$ cat config.mk
export PLATFORM = asap7
export DESIGN_NAME = mult_console_ctrl_flat
export DESIGN_NICKNAME = d
export VERILOG_FILES = /design/src/rtl/mcc_pkg.sv /design/src/rtl/mult_console_ctrl_if.sv /design/src/rtl/seq_mult.sv /design/src/rtl/mult_console_ctrl.sv /design/src/flat_wrapper.sv
export SDC_FILE = /design/constraint.sdc
export NUM_CORES = 1
export LEC_CHECK = 0
export ABC_CLOCK_PERIOD_IN_PS = 916
export BUFFER_PORTS_ARGS = -buffer_cell BUFx2_ASAP7_75t_R
export CAP_MARGIN = 20
export CORE_MARGIN = 0.75
export CORE_UTILIZATION = 25
export CORNER = WC
export DETAILED_ROUTE_END_ITERATION = 7
export PLACE_DENSITY = 0.51
export SLEW_MARGIN = 10
export SYNTH_ARGS = -nofsm -noshare
export SYNTH_HDL_FRONTEND = slang
export SYNTH_SLANG_ARGS = --single-unit
$ cat constraint.sdc
# times in ps, capacitances in fF
create_clock -name clk -period 916 [get_ports clk]
set_input_delay 0 -clock clk [delete_from_list [all_inputs] [get_ports clk]]
set_output_delay 0 -clock clk [all_outputs]
set_load 1 [all_outputs]
$ cat src/rtl/mcc_pkg.sv
// Shared definitions for the multiplier console controller.
//   state_e        : controller state encoding, as seen on state_o
//   K_MODE..K_AUTO : bit positions inside the active-low key vector
//   BANNER_DEFAULT : banner word shown in the BANNER state (resized by the top)
package mcc_pkg;

    typedef enum logic [2:0] {
        StIdle     = 3'd0,
        StBanner   = 3'd1,
        StEdit     = 3'd2,
        StCalc     = 3'd3,
        StResult   = 3'd4,
        StAutoOps  = 3'd5,
        StAutoMul  = 3'd6,
        StAutoProd = 3'd7
    } state_e;

    localparam int unsigned NumKeys = 5;
    localparam int unsigned K_MODE  = 0;
    localparam int unsigned K_INC_A = 1;
    localparam int unsigned K_INC_B = 2;
    localparam int unsigned K_EVAL  = 3;
    localparam int unsigned K_AUTO  = 4;

    localparam logic [23:0] BANNER_DEFAULT = 24'h332002;

endpackage

$ cat src/rtl/mult_console_ctrl_if.sv
// Console bundle between the key/tick source and the controller.
//   tick      : one-cycle dwell enable
//   key_n     : debounced active-low keys (see K_* in mcc_pkg)
//   disp_word : 3*W-bit hex word for the seven-segment scanner
//   led_en    : LED chaser enable
//   state_o   : current controller state
//   busy      : multiplier running
// master = stimulus/board side, slave = controller side.
interface mult_console_ctrl_if #(
    parameter int unsigned W = 8
);
    logic           tick;
    logic [4:0]     key_n;
    logic [3*W-1:0] disp_word;
    logic           led_en;
    logic [2:0]     state_o;
    logic           busy;

    modport master (
        output tick, key_n,
        input  disp_word, led_en, state_o, busy
    );

    modport slave (
        input  tick, key_n,
        output disp_word, led_en, state_o, busy
    );
endinterface

$ cat src/rtl/seq_mult.sv
// Unsigned shift-add multiplier, one partial product per cycle.
//   clk, rst  : clock, synchronous active-high reset (aborts a running multiply)
//   start_i   : one-cycle pulse; samples a_i/b_i, restarts even if busy
//   a_i, b_i  : W-bit operands
//   busy_o    : high for the W cycles after start
//   done_o    : one-cycle pulse W+1 cycles after start; product_o valid then
//   product_o : 2*W-bit product
module seq_mult #(
    parameter int unsigned W = 8
) (
    input  logic           clk,
    input  logic           rst,
    input  logic           start_i,
    input  logic [W-1:0]   a_i,
    input  logic [W-1:0]   b_i,
    output logic           busy_o,
    output logic           done_o,
    output logic [2*W-1:0] product_o
);
    localparam int unsigned CntW = $clog2(W + 1);

    logic [2*W-1:0]  mcand_q, mcand_d;
    logic [W-1:0]    mplier_q, mplier_d;
    logic [2*W-1:0]  acc_q, acc_d;
    logic [CntW-1:0] cnt_q, cnt_d;
    logic            busy_q, busy_d;
    logic            done_q, done_d;

    always_comb begin
        mcand_d  = mcand_q;
        mplier_d = mplier_q;
        acc_d    = acc_q;
        cnt_d    = cnt_q;
        busy_d   = busy_q;
        done_d   = 1'b0;
        if (start_i) begin
            mcand_d  = {{W{1'b0}}, a_i};
            mplier_d = b_i;
            acc_d    = '0;
            cnt_d    = CntW'(W);
            busy_d   = 1'b1;
        end else if (busy_q) begin
            acc_d    = acc_q + (mplier_q[0] ? mcand_q : '0);
            mcand_d  = mcand_q << 1;
            mplier_d = mplier_q >> 1;
            cnt_d    = cnt_q - 1'b1;
            // Last partial product lands this edge; done follows in the next cycle.
            if (cnt_q == CntW'(1)) begin
                busy_d = 1'b0;
                done_d = 1'b1;
            end
        end
    end

    always_ff @(posedge clk) begin
        if (rst) begin
            mcand_q  <= '0;
            mplier_q <= '0;
            acc_q    <= '0;
            cnt_q    <= '0;
            busy_q   <= 1'b0;
            done_q   <= 1'b0;
        end else begin
            mcand_q  <= mcand_d;
            mplier_q <= mplier_d;
            acc_q    <= acc_d;
            cnt_q    <= cnt_d;
            busy_q   <= busy_d;
            done_q   <= done_d;
        end
    end

    assign busy_o    = busy_q;
    assign done_o    = done_q;
    assign product_o = acc_q;

endmodule

$ cat src/rtl/mult_console_ctrl.sv
// Key-driven multiplier console: banner, operand edit, single multiply and
// (optionally) an auto-sweep that steps two operands and shows their product.
//   clk, rst : clock, synchronous active-high reset
//   bus      : mult_console_ctrl_if.slave (tick, key_n in; disp_word, led_en,
//              state_o, busy out)
// Build option: define MCC_AUTO_EN to include the auto-sweep states, the auto
// operands and the dwell counter; otherwise auto and eval-in-RESULT are ignored.
module mult_console_ctrl
    import mcc_pkg::*;
#(
    parameter int unsigned      W       = 8,
    parameter logic [3*W-1:0]   BANNER  = (3*W)'(BANNER_DEFAULT),
    parameter logic [W-1:0]     AUTO_A0 = W'(1),
    parameter logic [W-1:0]     AUTO_B0 = W'(2),
    parameter int unsigned      DWELL   = 1
) (
    input logic               clk,
    input logic               rst,
    mult_console_ctrl_if.slave bus
);
`ifdef MCC_AUTO_EN
    localparam bit AutoEn = 1'b1;
    localparam int unsigned CntW = (DWELL > 1) ? $clog2(DWELL) : 1;
`else
    localparam bit AutoEn = 1'b0;
`endif

    logic [NumKeys-1:0] key_q, key_prev_q, held_q, press;
    state_e             state_q, state_d;
    logic [W-1:0]       a_q, a_d, b_q, b_d;
    logic [2*W-1:0]     prod_q, prod_d;
    logic [W-1:0]       op_a, op_b;
    logic               mult_start, mult_busy, mult_done;
    logic [2*W-1:0]     mult_prod;
    logic               p_mode, p_eval, p_inc;
    logic [3*W-1:0]     disp;

`ifdef MCC_AUTO_EN
    logic               p_auto;
    logic [W-1:0]       aa_q, aa_d, ab_q, ab_d;
    logic [2*W-1:0]     aprod_q, aprod_d;
    logic [CntW-1:0]    cnt_q, cnt_d;
`endif

    // held_q masks keys already down at reset so their release-free level
    // after reset is not mistaken for a fresh falling edge.
    assign press = key_prev_q & ~key_q & ~held_q;

    // Priority: mode > eval > auto > inc (inc_a/inc_b share one class).
    assign p_mode = press[K_MODE];
    assign p_eval = press[K_EVAL] & ~press[K_MODE];
    assign p_inc  = (press[K_INC_A] | press[K_INC_B]) & ~press[K_MODE] & ~press[K_EVAL]
                    & ~(AutoEn & press[K_AUTO]);
`ifdef MCC_AUTO_EN
    assign p_auto = press[K_AUTO] & ~press[K_MODE] & ~press[K_EVAL];
`endif

    always_comb begin
        state_d    = state_q;
        a_d        = a_q;
        b_d        = b_q;
        prod_d     = prod_q;
        mult_start = 1'b0;
        op_a       = a_q;
        op_b       = b_q;
`ifdef MCC_AUTO_EN
        aa_d    = aa_q;
        ab_d    = ab_q;
        aprod_d = aprod_q;
        cnt_d   = cnt_q;
        if (state_q == StAutoOps) begin
            op_a = aa_q;
            op_b = ab_q;
        end
`endif
        unique case (state_q)
            StIdle: begin
                if (p_mode) state_d = StBanner;
            end
            StBanner: begin
                if (p_mode) state_d = StIdle;
`ifdef MCC_AUTO_EN
                else if (p_auto) begin
                    state_d = StAutoOps;
                    aa_d    = AUTO_A0;
                    ab_d    = AUTO_B0;
                end
`endif
                else if (p_inc) state_d = StEdit;
            end
            StEdit: begin
                if (p_mode) state_d = StIdle;
                else if (p_eval) begin
                    mult_start = 1'b1;
                    state_d    = StCalc;
                end
`ifdef MCC_AUTO_EN
                else if (p_auto) begin
                    state_d = StAutoOps;
                    aa_d    = AUTO_A0;
                    ab_d    = AUTO_B0;
                end
`endif
                else if (p_inc) begin
                    a_d = a_q + W'(press[K_INC_A]);
                    b_d = b_q + W'(press[K_INC_B]);
                end
            end
            StCalc: begin
                if (mult_done) begin
                    prod_d  = mult_prod;
                    state_d = StResult;
                end
            end
            StResult: begin
                if (p_mode) state_d = StIdle;
`ifdef MCC_AUTO_EN
                else if (p_eval) state_d = StAutoOps;
                else if (p_auto) begin
                    state_d = StAutoOps;
                    aa_d    = AUTO_A0;
                    ab_d    = AUTO_B0;
                end
`endif
                else if (p_inc) begin
                    a_d     = a_q + W'(press[K_INC_A]);
                    b_d     = b_q + W'(press[K_INC_B]);
                    state_d = StEdit;
                end
            end
`ifdef MCC_AUTO_EN
            StAutoOps: begin
                if (p_mode) state_d = StIdle;
                else if (p_auto) state_d = StBanner;
                else if (bus.tick) begin
                    if (cnt_q == CntW'(DWELL - 1)) begin
                        mult_start = 1'b1;
                        state_d    = StAutoMul;
                    end else begin
                        cnt_d = cnt_q + 1'b1;
                    end
                end
            end
            StAutoMul: begin
                if (p_mode) state_d = StIdle;
                else if (p_auto) state_d = StBanner;
                else if (mult_done) begin
                    aprod_d = mult_prod;
                    state_d = StAutoProd;
                end
            end
            StAutoProd: begin
                if (p_mode) state_d = StIdle;
                else if (p_auto) state_d = StBanner;
                else if (bus.tick) begin
                    if (cnt_q == CntW'(DWELL - 1)) begin
                        aa_d    = aa_q + 1'b1;
                        ab_d    = ab_q + 1'b1;
                        state_d = StAutoOps;
                    end else begin
                        cnt_d = cnt_q + 1'b1;
                    end
                end
            end
`endif
            default: state_d = StIdle;
        endcase
`ifdef MCC_AUTO_EN
        if (state_d != state_q) cnt_d = '0;
`endif
    end

    always_ff @(posedge clk) begin
        if (rst) begin
            key_q      <= '1;
            key_prev_q <= '1;
            held_q     <= ~bus.key_n;
            state_q    <= StIdle;
            a_q        <= '0;
            b_q        <= '0;
            prod_q     <= '0;
        end else begin
            key_q      <= bus.key_n;
            key_prev_q <= key_q;
            held_q     <= held_q & ~bus.key_n;
            state_q    <= state_d;
            a_q        <= a_d;
            b_q        <= b_d;
            prod_q     <= prod_d;
        end
    end

`ifdef MCC_AUTO_EN
    always_ff @(posedge clk) begin
        if (rst) begin
            aa_q    <= AUTO_A0;
            ab_q    <= AUTO_B0;
            aprod_q <= '0;
            cnt_q   <= '0;
        end else begin
            aa_q    <= aa_d;
            ab_q    <= ab_d;
            aprod_q <= aprod_d;
            cnt_q   <= cnt_d;
        end
    end
`endif

    seq_mult #(
        .W (W)
    ) u_seq_mult (
        .clk       (clk),
        .rst       (rst),
        .start_i   (mult_start),
        .a_i       (op_a),
        .b_i       (op_b),
        .busy_o    (mult_busy),
        .done_o    (mult_done),
        .product_o (mult_prod)
    );

    always_comb begin
        disp = '0;
        unique case (state_q)
            StBanner:          disp = BANNER;
            StEdit:            disp = {a_q, b_q, {W{1'b0}}};
            StCalc, StResult:  disp = {{W{1'b0}}, prod_q};
`ifdef MCC_AUTO_EN
            StAutoOps, StAutoMul: disp = {aa_q, ab_q, {W{1'b0}}};
            StAutoProd:           disp = {{W{1'b0}}, aprod_q};
`endif
            default:           disp = '0;
        endcase
    end

    assign bus.disp_word = disp;
    assign bus.led_en    = (state_q == StBanner);
    assign bus.state_o   = state_q;
    assign bus.busy      = mult_busy;

endmodule

$ cat src/flat_wrapper.sv
// flat-port wrapper written by rule: the top's interface ports become plain ports
module mult_console_ctrl_flat import mcc_pkg::*;
#(
    parameter int unsigned      W       = 8,
    parameter logic [3*W-1:0]   BANNER  = (3*W)'(BANNER_DEFAULT),
    parameter logic [W-1:0]     AUTO_A0 = W'(1),
    parameter logic [W-1:0]     AUTO_B0 = W'(2),
    parameter int unsigned      DWELL   = 1
)
  (clk, rst, bus_tick, bus_key_n, bus_disp_word, bus_led_en, bus_state_o, bus_busy);
  mult_console_ctrl_if #(.W(W)) bus_i ();
  input logic clk;
  input logic rst;
  input wire logic [$bits(bus_i.tick)-1:0] bus_tick;
  input wire logic [$bits(bus_i.key_n)-1:0] bus_key_n;
  output wire logic [$bits(bus_i.disp_word)-1:0] bus_disp_word;
  output wire logic [$bits(bus_i.led_en)-1:0] bus_led_en;
  output wire logic [$bits(bus_i.state_o)-1:0] bus_state_o;
  output wire logic [$bits(bus_i.busy)-1:0] bus_busy;
  assign bus_i.tick = bus_tick;
  assign bus_i.key_n = bus_key_n;
  assign bus_disp_word = bus_i.disp_word;
  assign bus_led_en = bus_i.led_en;
  assign bus_state_o = bus_i.state_o;
  assign bus_busy = bus_i.busy;
  mult_console_ctrl #(.W(W), .BANNER(BANNER), .AUTO_A0(AUTO_A0), .AUTO_B0(AUTO_B0), .DWELL(DWELL)) u_core (.clk(clk), .rst(rst), .bus(bus_i));
endmodule
# Word level (Yosys, flattened, before mapping)
# Cells that the tools add are included.
# W data, S select, Z words.
[classes] add_sub_neg=4 n_eq_ne=12 muxes=33 bitwise_logic=13 reduce_logical=10
[ops] cell="$mux W8" n=12
[ops] cell="$pmux W24 S3" n=1
[ops] cell="$pmux W8 S2" n=2
[ops] cell="$mux W3" n=6
[ops] cell="$add A16 B16 Y16" n=1
[ops] cell="$add A8 B1 Y8" n=2
[ops] cell="$mux W16" n=1
[ops] cell="$pmux W3 S4" n=1
[ops] cell="$and A4 B4 Y4" n=2
[ops] cell="$mux W4" n=2
[ops] cell="$ne A2 B2 Y1 const B" n=4
[ops] cell="$not A4 Y4" n=2
[ops] cell="$reduce_and A4 Y1" n=2
[ops] cell="$mux W1" n=7
[ops] cell="$eq A3 B2 Y1 const B" n=2
[ops] cell="$ne A3 B1 Y1 const B" n=2
[ops] cell="$reduce_or A2 Y1" n=3
[ops] cell="$and A5 B5 Y5" n=1
[ops] cell="$mux W5" n=1
[ops] cell="$not A5 Y5" n=1
[ops] cell="$eq A4 B1 Y1 const B" n=1
[ops] cell="$reduce_bool A2 Y1" n=2
[ops] cell="$sub A4 B1 Y4 const B" n=1
[ops] cell="$and A1 B1 Y1" n=3
[ops] cell="other kinds (8)" n=10
[word_totals] regBits=94 in_bits=8 output_inout_bits=29

# Logic depth before layout (Yosys ltp)
[logic_depth] depth_word=10 depth_mapped=14 depth_no_buf=10

# By module
# A second synthesis with hierarchy kept.
[hier_totals] cells_unflattened=717 area_unflattened_um2=88.588
[by_module_without_submodules] module="seq_mult" instances=1 cells_per_inst=446 area_per_inst_um2=53.552 seq_area_each_um2=13.414
[by_module_without_submodules] module="mult_console_ctrl" instances=1 cells_per_inst=271 area_per_inst_um2=35.036 seq_area_each_um2=13.705

# Worst setup path before layout
# OpenSTA, ideal clock, no wires.
[synth_path] path_kind="reg-to-reg" start="reg u_core.u_seq_mult.mplier_q[0]" end="reg u_core.u_seq_mult.acc_q[6] (netlist: u_core.u_seq_mult.product_o[6])" setup_time_ps=28.2 arrival_time_ps=734.7 required_time_ps=887.8 slack_ps=153.2 stages_incl_launch_ff=15 n_path_buf=4 period_less_slack_ps=762.8 cell_sequence="DFFHQNx1 BUFx3 BUFx3 BUFx2 BUFx2 OR3x1 FAx1 INVx1 AO21x1 AO221x1 AO21x1 OA211x2 OR3x1 XNOR2x2 AND2x2"
[synth_between] elab_chain_cells=2
[synth_lines] element="start: declaration" line="seq_mult.sv:23" source="logic [W-1:0] mplier_q, mplier_d;"
[synth_lines] element="start signal: assignment" line="seq_mult.sv:65" source="mplier_q <= mplier_d;"
[synth_lines] element="$mux W16" line="seq_mult.sv:43" source="acc_d = acc_q + (mplier_q[0] ? mcand_q : '0);"
[synth_lines] element="$add A16 B16 Y16" line="seq_mult.sv:43"
[synth_lines] element="end signal: assignment" line="seq_mult.sv:59" source="acc_q <= '0;"
[synth_lines] element="end signal: assignment" line="seq_mult.sv:66" source="acc_q <= acc_d;"
[synth_lines] element="end: declaration" line="seq_mult.sv:24" source="logic [2*W-1:0] acc_q, acc_d;"
# No other way between the ends.
# A chain may end at the register's enable or synchronous reset.

# Worst setup path in the final report
[layout_path] start="reg u_core.u_seq_mult.mplier_q[0]" end="reg u_core.u_seq_mult.acc_q[14] (netlist: u_core.u_seq_mult.product_o[14])"
# Same word-level chain as after synthesis.

==> flow_summary.ini <==
[timing]
fin_crit_ps = 658.4
slew-limit-headroom = 0.1546
hold_viol = 0
holdWs_ps = 14.47
rsz0062_at_grt = false
max_clock_freq_mhz = 1519
worst_pin_slew_ps = 270.5
finalSetupViolCount = 0
finalCritPeriodShare = 0.7188
fin_setup_tns_ps = 0
maxSlewViolCount = 0
fin_skew_ps = 12.03

[die]
initial_core_util = 0.2522
core_area_um2 = 338.1
die-area_um2 = 398.7
rows = 68
top_level_ports = 37
die_w_um = 19.97
die-height_um = 19.97

[final_layout]
drive_gt1_frac = 0.3690
final_net_count = 695
area_growth_pct = 6.361
fin_area_um2 = 90.69
diodes = 0

[global_route]
grt.total_usage = 0.05165
grt_pass1_wl_um = 2676
grt_pass1_vias = 5269
grt_max_degree = 59
grt_overflow = 0

[route]
via_count = 5729
drt-vias-per-instance = 6.927
drt_pass1_iterations = 6
postRouteWirelength_um = 1695
drc = 0
wl_per_cell_um = 2.050
ant_nets = 0
drt_iter0_markers = 132

[run_status]
outcome = completed

[job]
drv_cap = 0

[logic_synthesis]
synth_top_flop_cell = DFFHQNx1
ys_async_sr_fraction = 0
synthesis.nets = 698
synth_area_um2 = 85.26
synth_top_area_frac = 0.3181
yosysTopAreaCell = DFFHQNx1
yosys_warnings = 1
syn_area_per_cell_um2 = 0.1238
yosysSeqAreaShare = 0.3181
ys_ff_latch = 93
yosys-top-cells-count = DFFHQNx1, BUFx2, NAND2x1
synth_area_leaders = DFFHQNx1, NAND2x1, OA211x2, BUFx2, OR3x1
syn_inst = 689
ys_types = 40
yosysMostFrequentCell = DFFHQNx1

[setup_path]
cp.arrival_ps = 739
rr_worst_depth = 9
start_kind = flop
critPathMaxFanout = 58
crit_required_ps = 997
criticalPathCategory = reg -> reg
worstSetupEndpointType = flop

[pwr]
leakage_nw = 1162
max-vdd-ir-drop_v = 0.0008865
finalPower_mw = 0.1804
p_per_area_nw_per_um2 = 1989

[clock_network]
cts_root_buf = BUFx4
cts_setup_buffers = 0
clk_latency_ps = 105
cts.sinks = 93
cts_inserted_buffers = 9
clkTransAtPathRegs_ps = 56
cts.path.max_buffers = 2
cts_tree = done
h-tree-depth = 3

[placement]
portBuffers = 34
dpl_cell_area_um2 = 86.17
routabilityCongestion = 0.5386
hpwlAfterDp_um = 1181

[hold_path]
hold-path-cell-count = 5
hold_path_class = in -> reg
[path summary, 6_finish.rpt]
check,endpoint,slack (ps),startpoint
hold reg to reg,u_core.key_prev_q[2],74,u_core.key_q[2]
hold / removal,u_core.a_q[0],14,rst
setup reg to reg,u_core.u_seq_mult.product_o[14],258,u_core.u_seq_mult.mplier_q[0]
setup / recovery,u_core.u_seq_mult.product_o[14],258,u_core.u_seq_mult.mplier_q[0]
[where the power goes]
| part | switching (mW) | total (mW) | internal, mW | leakage, nW |
|---|---|---|---|---|
| registers | 0.00285 | 0.0995 | 0.0964 | 243 |
| logic | 0.0101 | 0.0192 | 0.00823 | 885 |
| clock network | 0.0415 | 0.0617 | 0.0202 | 33.6 |
[worst max-delay path: stages, from the launching register on]
cell and delay [ps]:
DFFHQNx2 100, BUFx3 110, INVx2 92, OA21x2 50, OR3x1 57, AOI22x1 27
OA31x2 51, OR5x1 42, AND3x1 39, OA21x2 31
[cells by family after synthesis]
logic type,share of synthesized area
flip-flops,0.3181
buffers and inverters,0.09986
XOR/XNOR,0.05968
adder cells (fa/ha/maj),0.01624
AO/OA/AOI/OAI,0.2264
AND/OR/NAND/NOR,0.2798
[registers in the layout, indices dropped and copies added (netlist names)]
name	flops
u_core.bus.state_o	3
u_core.prod_q	16
u_core.u_seq_mult.cnt_q	4
u_core.u_seq_mult.mcand_q	16
u_core.held_q	4
u_core.key_q	4
u_core.u_seq_mult.mplier_q	8
u_core.u_seq_mult.done_o	1
u_core.u_seq_mult.busy_o	1
u_core.a_q	8
u_core.b_q	8
u_core.key_prev_q	4
u_core.u_seq_mult.product_o	16
[metal layers]
layer,wire [µm],vias up,track usage
M1,-,2331,-
M2,774,3209,0.1243
M3,827,155,0.1025
M4,64,34,0.01303
M5,29,0,0.01056
M6,0,0,0
M7,0,-,0
[area by class of cell]
class	count	area (µm²)
multi-input combinational	463	49.63
fill	1559	247.4
timing repair buffer	64	4.724
clock inverter	7	1.852
clock buffer	9	0.9185
inverter	55	2.449
sequential	93	27.15
tap	136	3.966
[timing repair]
item / in CTS / in global routing
endpoints found under the hold margin: 16 / 0
hold buffers: 24 / 0
resized for setup: 0 / 0
[through the flow]
stage / instances / utilization / setup WS [ps]
after floorplan: 689 / - / 153.2
after global placement: 787 / 0.2549 / 273.1
after detailed placement: 787 / 0.2549 / 269.7
after CTS: 827 / 0.2682 / 258.5
after global routing: 827 / 0.2682 / 236.0
final: 827 / 0.2682 / 257.6
[cells in the final DEF, fill, tap and decap left out, drive strengths merged]
| cell | instances |
|---|---|
| OA31 | 2 |
| BUF | 73 |
| OAI21 | 16 |
| OR4 | 21 |
| AO211 | 2 |
| AO21 | 14 |
| AO221 | 4 |
| AO33 | 3 |
| AOI21 | 19 |
| OA211 | 47 |
| FA | 1 |
| AND3 | 37 |
| CKINVDC | 5 |
| AOI211 | 2 |
| OR2 | 28 |
| OA33 | 1 |
| OR5 | 9 |
| NOR2 | 42 |
| XOR2 | 6 |
| MAJ | 9 |
| OR3 | 44 |
| INV | 57 |
| OAI22 | 8 |
| AO31 | 4 |
| DFFHQN | 93 |
| XNOR2 | 25 |
| NOR3 | 3 |
| AOI22 | 1 |
| OA22 | 1 |
| AND4 | 2 |
| AND2 | 13 |
| OA221 | 1 |
| NAND2 | 64 |
| OA21 | 34 |
(Power assumes the default switching activity.)
